==> src/rtl/mem_arbiter.sv <==
// Two-requester arbiter sharing one word-wide memory port between fetch and load/store.
// Sub-word stores are read-modify-write sequences; all responses are registered one-cycle pulses.
module mem_arbiter #(
  parameter int unsigned       AWIDTH    = 32,
  parameter int unsigned       DWIDTH    = 32,
  parameter logic [AWIDTH-1:0] BASE_ADDR = 32'h01000000,
  parameter logic [AWIDTH-1:0] MEM_BYTES = 32'h00100000
) (
  input  logic              clk,
  input  logic              rst,
  input  logic              if_req_i,
  input  logic [AWIDTH-1:0] if_addr_i,
  output logic              if_gnt_o,
  output logic              if_rvalid_o,
  output logic [DWIDTH-1:0] if_rdata_o,
  output logic              if_err_o,
  input  logic              d_req_i,
  input  logic              d_we_i,
  input  logic [1:0]        d_size_i,
  input  logic [AWIDTH-1:0] d_addr_i,
  input  logic [DWIDTH-1:0] d_wdata_i,
  output logic              d_gnt_o,
  output logic              d_rvalid_o,
  output logic [DWIDTH-1:0] d_rdata_o,
  output logic              d_err_o,
  output logic [AWIDTH-1:0] mem_addr_o,
  output logic [DWIDTH-1:0] mem_data_o,
  output logic              mem_read_en_o,
  output logic              mem_write_en_o,
  input  logic [DWIDTH-1:0] mem_data_i
);

  typedef enum logic [1:0] {IDLE, READ, RMW_RD, WRITE} state_t;

  state_t            state_q, state_d;
  logic              prio_d_q, prio_d_d;   // 1: data side wins the next tie
  logic              id_q, id_d;           // 1: data requester owns the access
  logic [1:0]        lane_q, lane_d;
  logic [1:0]        size_q, size_d;
  logic [15:0]       wdata_q, wdata_d;
  logic              if_rvalid_q, if_rvalid_d;
  logic [DWIDTH-1:0] if_rdata_q, if_rdata_d;
  logic              if_err_q, if_err_d;
  logic              d_rvalid_q, d_rvalid_d;
  logic [DWIDTH-1:0] d_rdata_q, d_rdata_d;
  logic              d_err_q, d_err_d;
  logic [AWIDTH-1:0] mem_addr_q, mem_addr_d;
  logic [DWIDTH-1:0] mem_data_q, mem_data_d;
  logic              rd_en_q, rd_en_d;
  logic              wr_en_q, wr_en_d;

  logic              gnt_if, gnt_d;
  logic [AWIDTH-1:0] sel_addr;
  logic [1:0]        sel_size;
  logic              sel_we;
  logic              in_range, size_err, req_err;
  logic [DWIDTH-1:0] shifted, load_val, merged;

  always_comb begin
    gnt_d    = rst && (state_q == IDLE) && d_req_i && (!if_req_i || prio_d_q);
    gnt_if   = rst && (state_q == IDLE) && if_req_i && (!d_req_i || !prio_d_q);
    sel_addr = gnt_d ? d_addr_i : if_addr_i;
    sel_size = gnt_d ? d_size_i : 2'b10;
    sel_we   = gnt_d && d_we_i;
    in_range = (sel_addr >= BASE_ADDR) && ((sel_addr - BASE_ADDR) < MEM_BYTES);
    case (sel_size)
      2'b00:   size_err = 1'b0;
      2'b01:   size_err = sel_addr[0];
      2'b10:   size_err = |sel_addr[1:0];
      default: size_err = 1'b1;
    endcase
    req_err = !in_range || size_err;
  end

  always_comb begin
    shifted = mem_data_i >> {lane_q, 3'b000};
    case (size_q)
      2'b00:   load_val = {24'd0, shifted[7:0]};
      2'b01:   load_val = {16'd0, shifted[15:0]};
      default: load_val = mem_data_i;
    endcase
    merged = mem_data_i;
    if (size_q == 2'b00) merged[{lane_q, 3'b000} +: 8] = wdata_q[7:0];
    else                 merged[{lane_q[1], 4'b0000} +: 16] = wdata_q;
  end

  always_comb begin
    state_d     = state_q;
    prio_d_d    = prio_d_q;
    id_d        = id_q;
    lane_d      = lane_q;
    size_d      = size_q;
    wdata_d     = wdata_q;
    if_rvalid_d = 1'b0;
    if_rdata_d  = if_rdata_q;
    if_err_d    = if_err_q;
    d_rvalid_d  = 1'b0;
    d_rdata_d   = d_rdata_q;
    d_err_d     = d_err_q;
    mem_addr_d  = mem_addr_q;
    mem_data_d  = mem_data_q;
    rd_en_d     = 1'b0;
    wr_en_d     = 1'b0;
    case (state_q)
      IDLE: begin
        if (gnt_d || gnt_if) begin
          prio_d_d = gnt_if;
          id_d     = gnt_d;
          lane_d   = sel_addr[1:0];
          size_d   = sel_size;
          wdata_d  = d_wdata_i[15:0];
          if (req_err) begin
            // Rejected accesses answer next cycle without touching memory.
            if (gnt_d) begin
              d_rvalid_d = 1'b1;
              d_err_d    = 1'b1;
              d_rdata_d  = '0;
            end else begin
              if_rvalid_d = 1'b1;
              if_err_d    = 1'b1;
              if_rdata_d  = '0;
            end
          end else begin
            mem_addr_d = {sel_addr[AWIDTH-1:2], 2'b00};
            if (!sel_we) begin
              state_d = READ;
              rd_en_d = 1'b1;
            end else if (sel_size == 2'b10) begin
              state_d    = WRITE;
              wr_en_d    = 1'b1;
              mem_data_d = d_wdata_i;
            end else begin
              state_d = RMW_RD;
              rd_en_d = 1'b1;
            end
          end
        end
      end
      READ: begin
        state_d = IDLE;
        if (id_q) begin
          d_rvalid_d = 1'b1;
          d_err_d    = 1'b0;
          d_rdata_d  = load_val;
        end else begin
          if_rvalid_d = 1'b1;
          if_err_d    = 1'b0;
          if_rdata_d  = load_val;
        end
      end
      RMW_RD: begin
        state_d    = WRITE;
        wr_en_d    = 1'b1;
        mem_data_d = merged;
      end
      WRITE: begin
        state_d    = IDLE;
        d_rvalid_d = 1'b1;
        d_err_d    = 1'b0;
        d_rdata_d  = '0;
      end
      default: state_d = IDLE;
    endcase
  end

  always_ff @(posedge clk or negedge rst) begin
    if (!rst) begin
      state_q     <= IDLE;
      prio_d_q    <= 1'b1;
      id_q        <= 1'b0;
      lane_q      <= '0;
      size_q      <= '0;
      wdata_q     <= '0;
      if_rvalid_q <= 1'b0;
      if_rdata_q  <= '0;
      if_err_q    <= 1'b0;
      d_rvalid_q  <= 1'b0;
      d_rdata_q   <= '0;
      d_err_q     <= 1'b0;
      mem_addr_q  <= BASE_ADDR;
      mem_data_q  <= '0;
      rd_en_q     <= 1'b0;
      wr_en_q     <= 1'b0;
    end else begin
      state_q     <= state_d;
      prio_d_q    <= prio_d_d;
      id_q        <= id_d;
      lane_q      <= lane_d;
      size_q      <= size_d;
      wdata_q     <= wdata_d;
      if_rvalid_q <= if_rvalid_d;
      if_rdata_q  <= if_rdata_d;
      if_err_q    <= if_err_d;
      d_rvalid_q  <= d_rvalid_d;
      d_rdata_q   <= d_rdata_d;
      d_err_q     <= d_err_d;
      mem_addr_q  <= mem_addr_d;
      mem_data_q  <= mem_data_d;
      rd_en_q     <= rd_en_d;
      wr_en_q     <= wr_en_d;
    end
  end

  assign if_gnt_o       = gnt_if;
  assign d_gnt_o        = gnt_d;
  assign if_rvalid_o    = if_rvalid_q;
  assign if_rdata_o     = if_rdata_q;
  assign if_err_o       = if_err_q;
  assign d_rvalid_o     = d_rvalid_q;
  assign d_rdata_o      = d_rdata_q;
  assign d_err_o        = d_err_q;
  assign mem_addr_o     = mem_addr_q;
  assign mem_data_o     = mem_data_q;
  assign mem_read_en_o  = rd_en_q;
  assign mem_write_en_o = wr_en_q;

endmodule

==> config.mk <==
export PLATFORM = ihp-sg13g2
export DESIGN_NAME = mem_arbiter
export DESIGN_NICKNAME = d
export VERILOG_FILES = /design/src/rtl/mem_arbiter.sv
export SDC_FILE = /design/constraint.sdc
export NUM_CORES = 1
export LEC_CHECK = 0
export ABC_CLOCK_PERIOD_IN_PS = 1500
export BUFFER_PORTS_ARGS = -buffer_cell sg13g2_buf_2
export CAP_MARGIN = 5
export CORE_MARGIN = 20
export CORE_UTILIZATION = 48
export CTS_CLUSTER_DIAMETER = 200
export DETAILED_ROUTE_END_ITERATION = 6
export PLACE_DENSITY = 0.84
export SLEW_MARGIN = 20
export SYNTH_ARGS = -nofsm -noshare
export SYNTH_HDL_FRONTEND = slang
export SYNTH_SLANG_ARGS = --single-unit
==> constraint.sdc <==
create_clock -name clk -period 1.5 [get_ports clk]
set_clock_uncertainty 0.2 [all_clocks]
set_input_delay 0 -clock clk [delete_from_list [all_inputs] [get_ports clk]]
set_output_delay 0 -clock clk [all_outputs]
set_load 0.05 [all_outputs]
==> results of run 1 <==
area by class of cell:
type	count	area, um2	area share
flip-flops and latches	156	7640	0.345
inverters	60	334	0.0151
clock buffers	49	1500	0.0679
repair buffers	552	6580	0.297
clock inverters	4	21.8	0.000983
multi-input cells	516	6040	0.273
tie cells	2	14.5	0.000655
per-stage QoR:
stage	instance area, um2	total power [mW]
final	22100	14.5
after global routing	22100	14.9
after CTS	21600	14.2
after detailed placement	17800	9.48
after global placement	17800	9.42
after floorplan	14500	8.44
sequential cells by signal, summed over array words and instances (netlist names):
register / count
d_err_o: 1
d_rdata_o: 32
d_rvalid_o: 1
id_q: 1
if_err_o: 1
if_rdata_o: 32
if_rvalid_o: 1
lane_q: 2
mem_addr_o: 30
mem_data_o: 32
mem_read_en_o: 1
mem_write_en_o: 1
prio_d_q: 1
size_q: 2
state_q: 2
wdata_q: 16
Yosys cell counts, types with 3 or more instances:
| library cell | instances | area share |
|---|---|---|
| nor2_1 | 18 | 0.0090 |
| or2_1 | 10 | 0.0062 |
| nor4_1 | 7 | 0.0052 |
| dfrbpq_1 | 156 | 0.53 |
| nor3_1 | 34 | 0.021 |
| nand4_1 | 3 | 0.0022 |
| buf_2 | 20 | 0.012 |
| a22oi_1 | 40 | 0.030 |
| buf_1 | 38 | 0.019 |
| and2_1 | 41 | 0.026 |
| inv_1 | 58 | 0.022 |
| mux2_1 | 103 | 0.13 |
| nand2_1 | 37 | 0.018 |
| a21o_1 | 34 | 0.030 |
| a21oi_1 | 19 | 0.012 |
| o21ai_1 | 90 | 0.056 |
| buf_8 | 4 | 0.0065 |
| a21oi_2 | 35 | 0.035 |
| nand2b_1 | 20 | 0.012 |
| nor2b_1 | 14 | 0.0087 |
worst min-delay path: cells and delay by family:
family,cells,cell delay (ns)
mux,1,0.08
buf+inv,2,0.44
report_power, final:
part	internal (mW)	switching, mW
logic	1.33	1.87
registers	6.40	0.289
clock network	3.17	1.46
worst max path at each step:
stage | start | end | slack [ns] | cells after the start
6_report | d_addr_i[24] | mem_data_o[7] | -0.1 | 10
5_1_grt | state_q[0] | mem_data_o[7] | -0.14 | 8
4_1_cts | state_q[1] | d_gnt_o | 0.006 | 6
3_5_place_dp | state_q[0] | wdata_q[5] | -0.01 | 6
3_3_place_gp | d_addr_i[22] | d_rdata_o[7] | 0.05 | 8
2_1_floorplan | state_q[1] | mem_data_o[16] | 0.008 | 8
per-layer routing:
layer   vias up  global-route usage  wire length (um)
Metal5        -                   0                63
Metal4       13              0.0271              5120
Metal3      537               0.201             20500
Metal2     4172               0.353             24800
Metal1     3974                   -                 -
cells by family (layout without fill, tap and decap cells):
kind of cell,after synthesis,in the layout,share of synthesized area
AOI/OAI and AO/OA,220,220,0.165
DFF,156,156,0.526
buffers and inverters,124,665,0.0627
and+or+nand+nor,193,193,0.118
muxes,103,103,0.129
other,1,2,0.000499
repair_timing:
| item | CTS | global route |
|---|---|---|
| resized for setup | 1 | 57 |
| pin swaps | 6 | 24 |
| hold buffers | 134 | 2 |
| setup endpoints to repair | 15 | 134 |
| endpoints found under the hold margin | 147 | 2 |
| setup buffers | 7 | 20 |
==> metrics.cfg, run 1 <==
[sta]
post-route-min-period_ns = 1.60
finalCritPeriodShare = 1.07
drv_fanout = 1
drv_slew = 0
rsz0062_at_grt = yes
slew_headroom = 0.825
fin_hold_ws_ns = 0.0115
worstMarginPinSlew_ns = 0.440
hold_violations = 0
fmax_mhz = 626
final.setup.tns_ns = -3.02
worst_slack_ns = -0.0980
setup_viol = 58

[drt]
routed_via_density = 6.49
drt_iter0_drc = 674
via_count = 8696
wl_um = 50500
drc_errors = 0
route.antenna.remaining_nets = 0
routedWlPerCell_um = 37.7
drt-pass1-iter-count = 5

[worst_setup_path]
critPathMaxFanout = 8
r2r-start = state_q[0]
cpMostUsedCell = buf_2
end_kind = flip-flop
critical_path_buf_inv_count = 5
cpMaxStageDelayCell = dlygate4sd3_1
critPathLaunchType = primary input
arrival_ns = 1.63
crit_type = in -> reg
crit_family = buffers and inverters
rr_worst_depth = 8
cp_cell_sequence = dlygate4sd3_1, buf_2, nor2b_1, nand4_1, buf_2, or4_1, buf_8, buf_16, o21ai_1, a22oi_1
cp.required_ns = 1.53
r2r_slack_ns = -0.08
critPathMaxStageDelay_ns = 0.39
timing.rr.end = mem_data_o[7]

[die]
row_count = 45
taps = 0
coreArea_mm2 = 0.0296
die_y_um = 214
ios = 271
die_area_mm2 = 0.0458
start_util = 0.492
die_x_um = 214

[cells_and_area]
nFillCells = 1079
mostFrequentLayoutCell = buf_2
nNetsFinal = 1472
final_cell_mix = 292 x buf_2, 155 x dfrbpq_1, 134 x dlygate4sd3_1
final_layout_size_suffix_gt1_frac = 0.330
diodes = 0
area_growth_pct = 52.4
instances_no_fill = 1339
fin_util = 0.749

[cts]
cts_sinks = 156
h-tree-depth = 5
clock-root-buffer = buf_8
cts_tree = built
clockBufferDepth = 3
cts_buffers = 49
path_clk_slew_ns = 0.03
insertion_delay_ns = 0.37

[min_path]
min-delay-start = d_wdata_i[0]
hold_path_depth = 3
worstHoldEndpoint = wdata_q[0]
worst_hold_path_type = in -> reg

[outcome]
status = finished with violations
violations = fanout limit, setup timing

[placement]
place_congestion = 0.655
hpwl_um = 31600
dp_slack_ns = -0.0109
post-place-cells = 1128
io_buffers = 268

[global_route]
grt_pass1_wl_um = 69800
grt_use_total = 0.140
grt_start_max_net_pins = 17
grt_pass1_vias = 8640
gr-total-overflow = 0
antenna_found_initial = 0

[synth]
ys.warnings.count = 1
synthCells = 797
synth.avg_cell_area_um2 = 18.2
synthesis.area_mm2 = 0.0145
ys_types = 31
ys_ff_latch = 156
synthFlopType = dfrbpq_1
ys_seq_area_frac = 0.526

[power]
p_leak_nw = 721
vdd_drop_max_mv = 23.3
power.density_mw_per_mm2 = 656

[job]
max_cap_viol_count = 0

Note: power is estimated with default switching activity, not from simulation.
==> run 2: changes to the inputs <==
- SETUP_SLACK_MARGIN: default -> 0.2
==> metrics.cfg, run 2 (synthesis gave the netlist of run 1 again) <==
[sta]
drv_slew = 0  ; unchanged
drv_fanout = 1  ; unchanged
fmax_mhz = 624  ; -0.30%
worst_slack_ns = -0.103  ; -0.00483 ns
worstMarginPinSlew_ns = 0.304  ; -0.136 ns
final.setup.tns_ns = -1.15  ; +1.87 ns
setup_viol = 34  ; -41%
finalCritPeriodShare = 1.07  ; +0.00322
slew_headroom = 0.879  ; +0.0542
post-route-min-period_ns = 1.60  ; +0.00483 ns
hold_violations = 2  ; +2
rsz0062_at_grt = yes
fin_hold_ws_ns = -0.0238  ; -0.0353 ns

[worst_setup_path]
arrival_ns = 1.65  ; +0.02 ns
cp.required_ns = 1.55  ; +0.02 ns
critPathLaunchType = flip-flop
end_kind = flip-flop
critPathMaxFanout = 8  ; unchanged
crit_type = reg -> reg

[global_route]
gr-total-overflow = 0  ; unchanged
use_metal2 = 0.362  ; +0.00916
antenna_found_initial = 0  ; unchanged
grt_use_total = 0.142  ; +0.00188
grtUsagemetal3 = 0.207  ; +0.00628
grt_pass1_wl_um = 71000  ; +1.7%
grt_start_max_net_pins = 17  ; unchanged
grt_pass1_vias = 8709  ; +0.80%
busiest_layer = Metal2
metal4_usage = 0.0184  ; -0.00867

[placement]
hpwl_um = 31300  ; -1.1%
dp_slack_ns = -0.0178  ; -0.00694 ns
place_congestion = 0.643  ; -1.8%
io_buffers = 268  ; unchanged
post-place-cells = 1125  ; -0.27%

[cts]
path_clk_slew_ns = 0.03  ; about the same
clockBufferDepth = 3  ; unchanged
h-tree-depth = 5  ; unchanged
cts_sinks = 156  ; unchanged
clock-root-buffer = buf_8
insertion_delay_ns = 0.37  ; about the same
cts_buffers = 49  ; unchanged
cts_tree = built

[min_path]
worst_hold_path_type = in -> reg

[drt]
drt-pass1-iter-count = 5  ; unchanged
wl_um = 51500  ; +2.0%
drt_iter0_drc = 823  ; +22%
drc_errors = 0  ; unchanged
route.antenna.remaining_nets = 0  ; unchanged
routed_via_density = 6.54  ; +0.71%
via_count = 8967  ; +3.1%
routedWlPerCell_um = 37.6  ; -0.36%

[cells_and_area]
multi_input_area_mm2 = 0.00610  ; +0.99%
final_layout_size_suffix_gt1_frac = 0.358  ; +0.0280
final_cell_mix = 308 x buf_2, 153 x dfrbpq_1, 139 x dlygate4sd3_1
fin_util = 0.779  ; +0.0293
instances_no_fill = 1371  ; +2.4%
nFillCells = 996  ; -7.7%
nNetsFinal = 1504  ; +2.2%
ff_latch_area_mm2 = 0.00765  ; about the same
area_growth_pct = 58.4
mostFrequentLayoutCell = buf_2
diodes = 0  ; unchanged

[power]
power.density_mw_per_mm2 = 640  ; -2.4%
p_seq_frac = 0.456  ; -0.005
p_sw_mw = 3.72  ; +2.8%
p_leak_nw = 693  ; -3.8%
p_comb_frac = 0.229  ; +0.008
p_sw_frac = 0.252  ; +0.00333
vdd_drop_max_mv = 10.8  ; -54%
p_clk_frac = 0.316  ; -0.003
p_int_mw = 11.0  ; +0.96%

[die]
row_count = 45  ; unchanged
start_util = 0.492  ; unchanged
die_x_um = 214  ; unchanged
coreArea_mm2 = 0.0296  ; unchanged
ios = 271  ; unchanged
taps = 0  ; unchanged
die_area_mm2 = 0.0458  ; unchanged
die_y_um = 214  ; unchanged

[outcome]
status = finished with violations
violations = hold timing, fanout limit, setup timing

[job]
max_cap_viol_count = 0  ; unchanged

-- run 2: changes by cell type in the layout (fill, tap and decap cells not counted), moves of 3 or more --
cell	before	now
buf_1	76	71
buf_8	61	73
nand2_1	34	31
nand2_2	3	6
buf_16	23	31
buf_2	292	308
dlygate4sd3_1	134	139
-- run 2: critical path, stage by stage (launching register included) --
cell      delay, ns
dfrbpq_2       0.19
buf_1          0.09
buf_8          0.10
nor4_2         0.20
buf_2          0.17
or2_2          0.15
buf_1          0.13
o21ai_1        0.16
a21oi_2        0.09
-- run 2: final timing paths --
check                                     from        endpoint  slack (ns)  cells past startpoint
worst max register to register      state_q[1]  mem_data_o[25]       -0.10                      8
worst max-delay path                state_q[1]  mem_data_o[25]       -0.10                      8
max in group asynchronous                  rst  mem_data_o[30]        0.25                      6
worst min-delay path              d_addr_i[26]        if_err_o       -0.02                      6
min in group asynchronous                  rst      wdata_q[2]        0.21                      3
worst min register to register  mem_addr_o[28]  mem_addr_o[28]        0.07                      1
-- run 2: final cells by class --
class	instances	share of cell area
sequential	156	0.332
timing repair buffer	584	0.320
multi-input combinational	516	0.265
clock buffer	49	0.0654
inverter	60	0.0155
clock inverter	4	0.000946
tie	2	0.000631
-- run 2: metal layers --
| layer | routed length (um) | vias up |
|---|---|---|
| Metal1 | - | 4040 |
| Metal2 | 25100 | 4293 |
| Metal3 | 21100 | 626 |
| Metal4 | 5300 | 8 |
| Metal5 | 18 | - |
-- run 2: power groups by stage --
stage / Sequential [mW] / Combinational (mW) / Clock [mW]
3_5_place_dp: 6.72 / 2.75 / 0
3_3_place_gp: 6.72 / 2.70 / 0
6_report: 6.71 / 3.37 / 4.65
4_1_cts: 6.69 / 3.14 / 4.61
5_1_grt: 6.75 / 3.51 / 4.85
2_1_floorplan: 7.37 / 1.12 / 0
-- run 2: stage by stage --
step,power [mW],area (um2)
2_1_floorplan,8.48,14700
3_3_place_gp,9.42,17600
3_5_place_dp,9.47,17600
4_1_cts,14.4,22500
5_1_grt,15.1,23000
6_report,14.7,23000
-- run 2: timing repair --
item	in CTS	in global routing
hold endpoints to repair	140	4
setup endpoints to repair	150	204
setup buffers	43	11
gates resized for setup	93	55
pin swaps	38	21
hold buffers	137	2
==> run 3: changes to the inputs <==
--- a/config.mk
+++ b/config.mk
@@ -14,3 +14,3 @@
 export DETAILED_ROUTE_END_ITERATION = 6
-export PLACE_DENSITY = 0.84
+export PLACE_DENSITY = 0.79
 export SETUP_SLACK_MARGIN = 0.2
--- a/constraint.sdc
+++ b/constraint.sdc
@@ -4,2 +4,2 @@
 set_output_delay 0 -clock clk [all_outputs]
-set_load 0.05 [all_outputs]
+set_load 0.005 [all_outputs]
==> metrics.cfg, run 3 (synthesis gave the netlist of run 1 again) <==
[outcome]
status = finished with violations
violations = hold timing, fanout limit, setup timing

[cts]
h-tree-depth = 5  ; unchanged
clock-root-buffer = buf_8
ctsHoldBuffers = 131  ; -4.4%
insertion_delay_ns = 0.36  ; about the same
clockBufferDepth = 3  ; unchanged
cts_sinks = 156  ; unchanged
cts_tree = built
path_clk_slew_ns = 0.03  ; about the same
cts_buffers = 49  ; unchanged

[worst_setup_path]
critPathMaxFanout = 8  ; unchanged
crit_type = reg -> reg
arrival_ns = 1.67  ; +0.02 ns
r2r_slack_ns = -0.13  ; -0.03 ns
timing.rr.end = mem_data_o[2]
rr_worst_depth = 9  ; +1
r2r-start = state_q[1]
end_kind = flip-flop
cp.required_ns = 1.54  ; about the same
critPathLaunchType = flip-flop

[power]
p_int_mw = 11.0  ; -0.18%
p_comb_frac = 0.185  ; -0.044
vdd_drop_max_mv = 17.0  ; +58%
p_sw_mw = 2.91  ; -22%
p_seq_frac = 0.482  ; +0.026
power.density_mw_per_mm2 = 609  ; -4.8%
p_sw_frac = 0.209  ; -0.0431
p_clk_frac = 0.333  ; +0.017
p_leak_nw = 693  ; about the same

[cells_and_area]
mostFrequentLayoutCell = buf_2
final_cell_mix = 299 x buf_2, 152 x dfrbpq_1, 131 x dlygate4sd3_1
instances_no_fill = 1353  ; -1.3%
post-route-cell-area_mm2 = 0.0228  ; -0.90%
diodes = 0  ; unchanged
fin_util = 0.772  ; -0.00700
nFillCells = 1059  ; +6.3%
final_layout_size_suffix_gt1_frac = 0.349  ; -0.00928
nNetsFinal = 1486  ; -1.2%
area_growth_pct = 56.9

[placement]
dp_slack_ns = -0.0233  ; -0.00547 ns
hpwl_um = 30900  ; -1.1%
post-place-cells = 1121  ; -0.36%
place_congestion = 0.639  ; -0.68%
io_buffers = 268  ; unchanged
dpl_cell_area_mm2 = 0.0176  ; about the same

[sta]
fmax_mhz = 614  ; -1.6%
drv_slew = 0  ; unchanged
hold_violations = 4  ; +2
slew_headroom = 0.898  ; +0.0188
rsz0062_at_grt = yes
worst_slack_ns = -0.130  ; -0.0268 ns
finalCritPeriodShare = 1.09  ; +0.0179
worstMarginPinSlew_ns = 0.257  ; -0.0471 ns
fin_hold_ws_ns = -0.0820  ; -0.0582 ns
post-route-min-period_ns = 1.63  ; +0.0268 ns
drv_fanout = 1  ; unchanged
setup_viol = 101  ; +200%

[job]
max_cap_viol_count = 0  ; unchanged

[die]
die_x_um = 214  ; unchanged
row_count = 45  ; unchanged
coreArea_mm2 = 0.0296  ; unchanged
die_area_mm2 = 0.0458  ; unchanged
die_y_um = 214  ; unchanged
ios = 271  ; unchanged
taps = 0  ; unchanged
start_util = 0.492  ; unchanged

[drt]
drc_errors = 0  ; unchanged
route.antenna.remaining_nets = 0  ; unchanged
routed-wl-metal3_um = 20400  ; -3.4%
wl_metal4_um = 4200  ; -21%
drt_iter0_drc = 735  ; -11%
metal2_length_um = 24800  ; -1.2%
drt-pass1-iter-count = 5  ; unchanged
wl_um = 49400  ; -4.1%
routed_via_density = 6.45  ; -1.4%
via_count = 8724  ; -2.7%
top_layer = Metal5
routedWlPerCell_um = 36.5  ; -2.8%

[min_path]
worst_hold_path_type = in -> reg
worstHoldEndpoint = mem_read_en_o
min-delay-start = d_addr_i[20]
hold_path_depth = 6  ; unchanged

[global_route]
gr-total-overflow = 0  ; unchanged
antenna_found_initial = 0  ; unchanged
grt_use_total = 0.136  ; -0.00639
grt_pass1_wl_um = 68500  ; -3.6%
grt_start_max_net_pins = 17  ; unchanged
grt_pass1_vias = 8502  ; -2.4%

## run 3: changes by cell type in the layout (fill, tap and decap cells not counted), sizes merged
cell	delta
buf	-10
dlygate4sd3	-8
## run 3: per-stage QoR
step / hold slack (ns) / power [mW] / setup TNS, ns
after CTS: -0.153 / 13.7 / 0
after global placement: -0.0106 / 8.66 / -0.0168
after floorplan: -0.114 / 7.73 / 0
after global routing: -0.0891 / 14.3 / -11.27
after detailed placement: -0.0171 / 8.71 / -0.373
final: -0.0820 / 13.9 / -6.32
## run 3: critical path: stages (launching register included)
cell and delay [ns]:
dfrbpq_2 0.20, nor2_2 0.10, nand4_1 0.17, buf_2 0.13
or4_1 0.22, buf_8 0.11, buf_1 0.09, buf_8 0.08
o21ai_1 0.10, a22oi_1 0.09
## run 3: cell type report
type / instances / area [um2] / area share
tie cells: 2 / 14.5 / 0.000636
repair buffers: 566 / 7200 / 0.316
clock buffers: 49 / 1500 / 0.0660
flip-flops and latches: 156 / 7650 / 0.335
multi-input cells: 516 / 6070 / 0.266
inverters: 60 / 350 / 0.0154
clock inverters: 4 / 21.8 / 0.000955
## run 3: repair_timing
item / 4_1_cts / 5_1_grt
gates resized for setup: 85 / 58
hold endpoints to repair: 154 / 8
setup buffers: 28 / 20
setup endpoints to repair: 147 / 188
pin swaps: 30 / 25
## run 3: power groups by stage
stage | Sequential [mW] | Combinational [mW] | Clock (mW)
3_5_place_dp | 6.70 | 2.01 | 0
3_3_place_gp | 6.69 | 1.97 | 0
4_1_cts | 6.67 | 2.40 | 4.61
2_1_floorplan | 6.63 | 1.10 | 0
5_1_grt | 6.73 | 2.73 | 4.82
6_report | 6.70 | 2.57 | 4.63
## run 3: how the worst max path moves through the flow
stage	from	endpoint	cells after the start
after floorplan	state_q[1]	mem_data_o[16]	8
after global placement	state_q[1]	mem_data_o[27]	5
after detailed placement	state_q[1]	mem_data_o[28]	5
after CTS	state_q[0]	mem_data_o[9]	8
after global routing	state_q[1]	mem_data_o[18]	9
final	state_q[1]	mem_data_o[2]	9
## run 3: metal layers
layer	global-route usage	up-vias
Metal3	0.199	540
Metal4	0.0175	4
Metal1	-	4006
Metal5	0	-
Metal2	0.345	4174
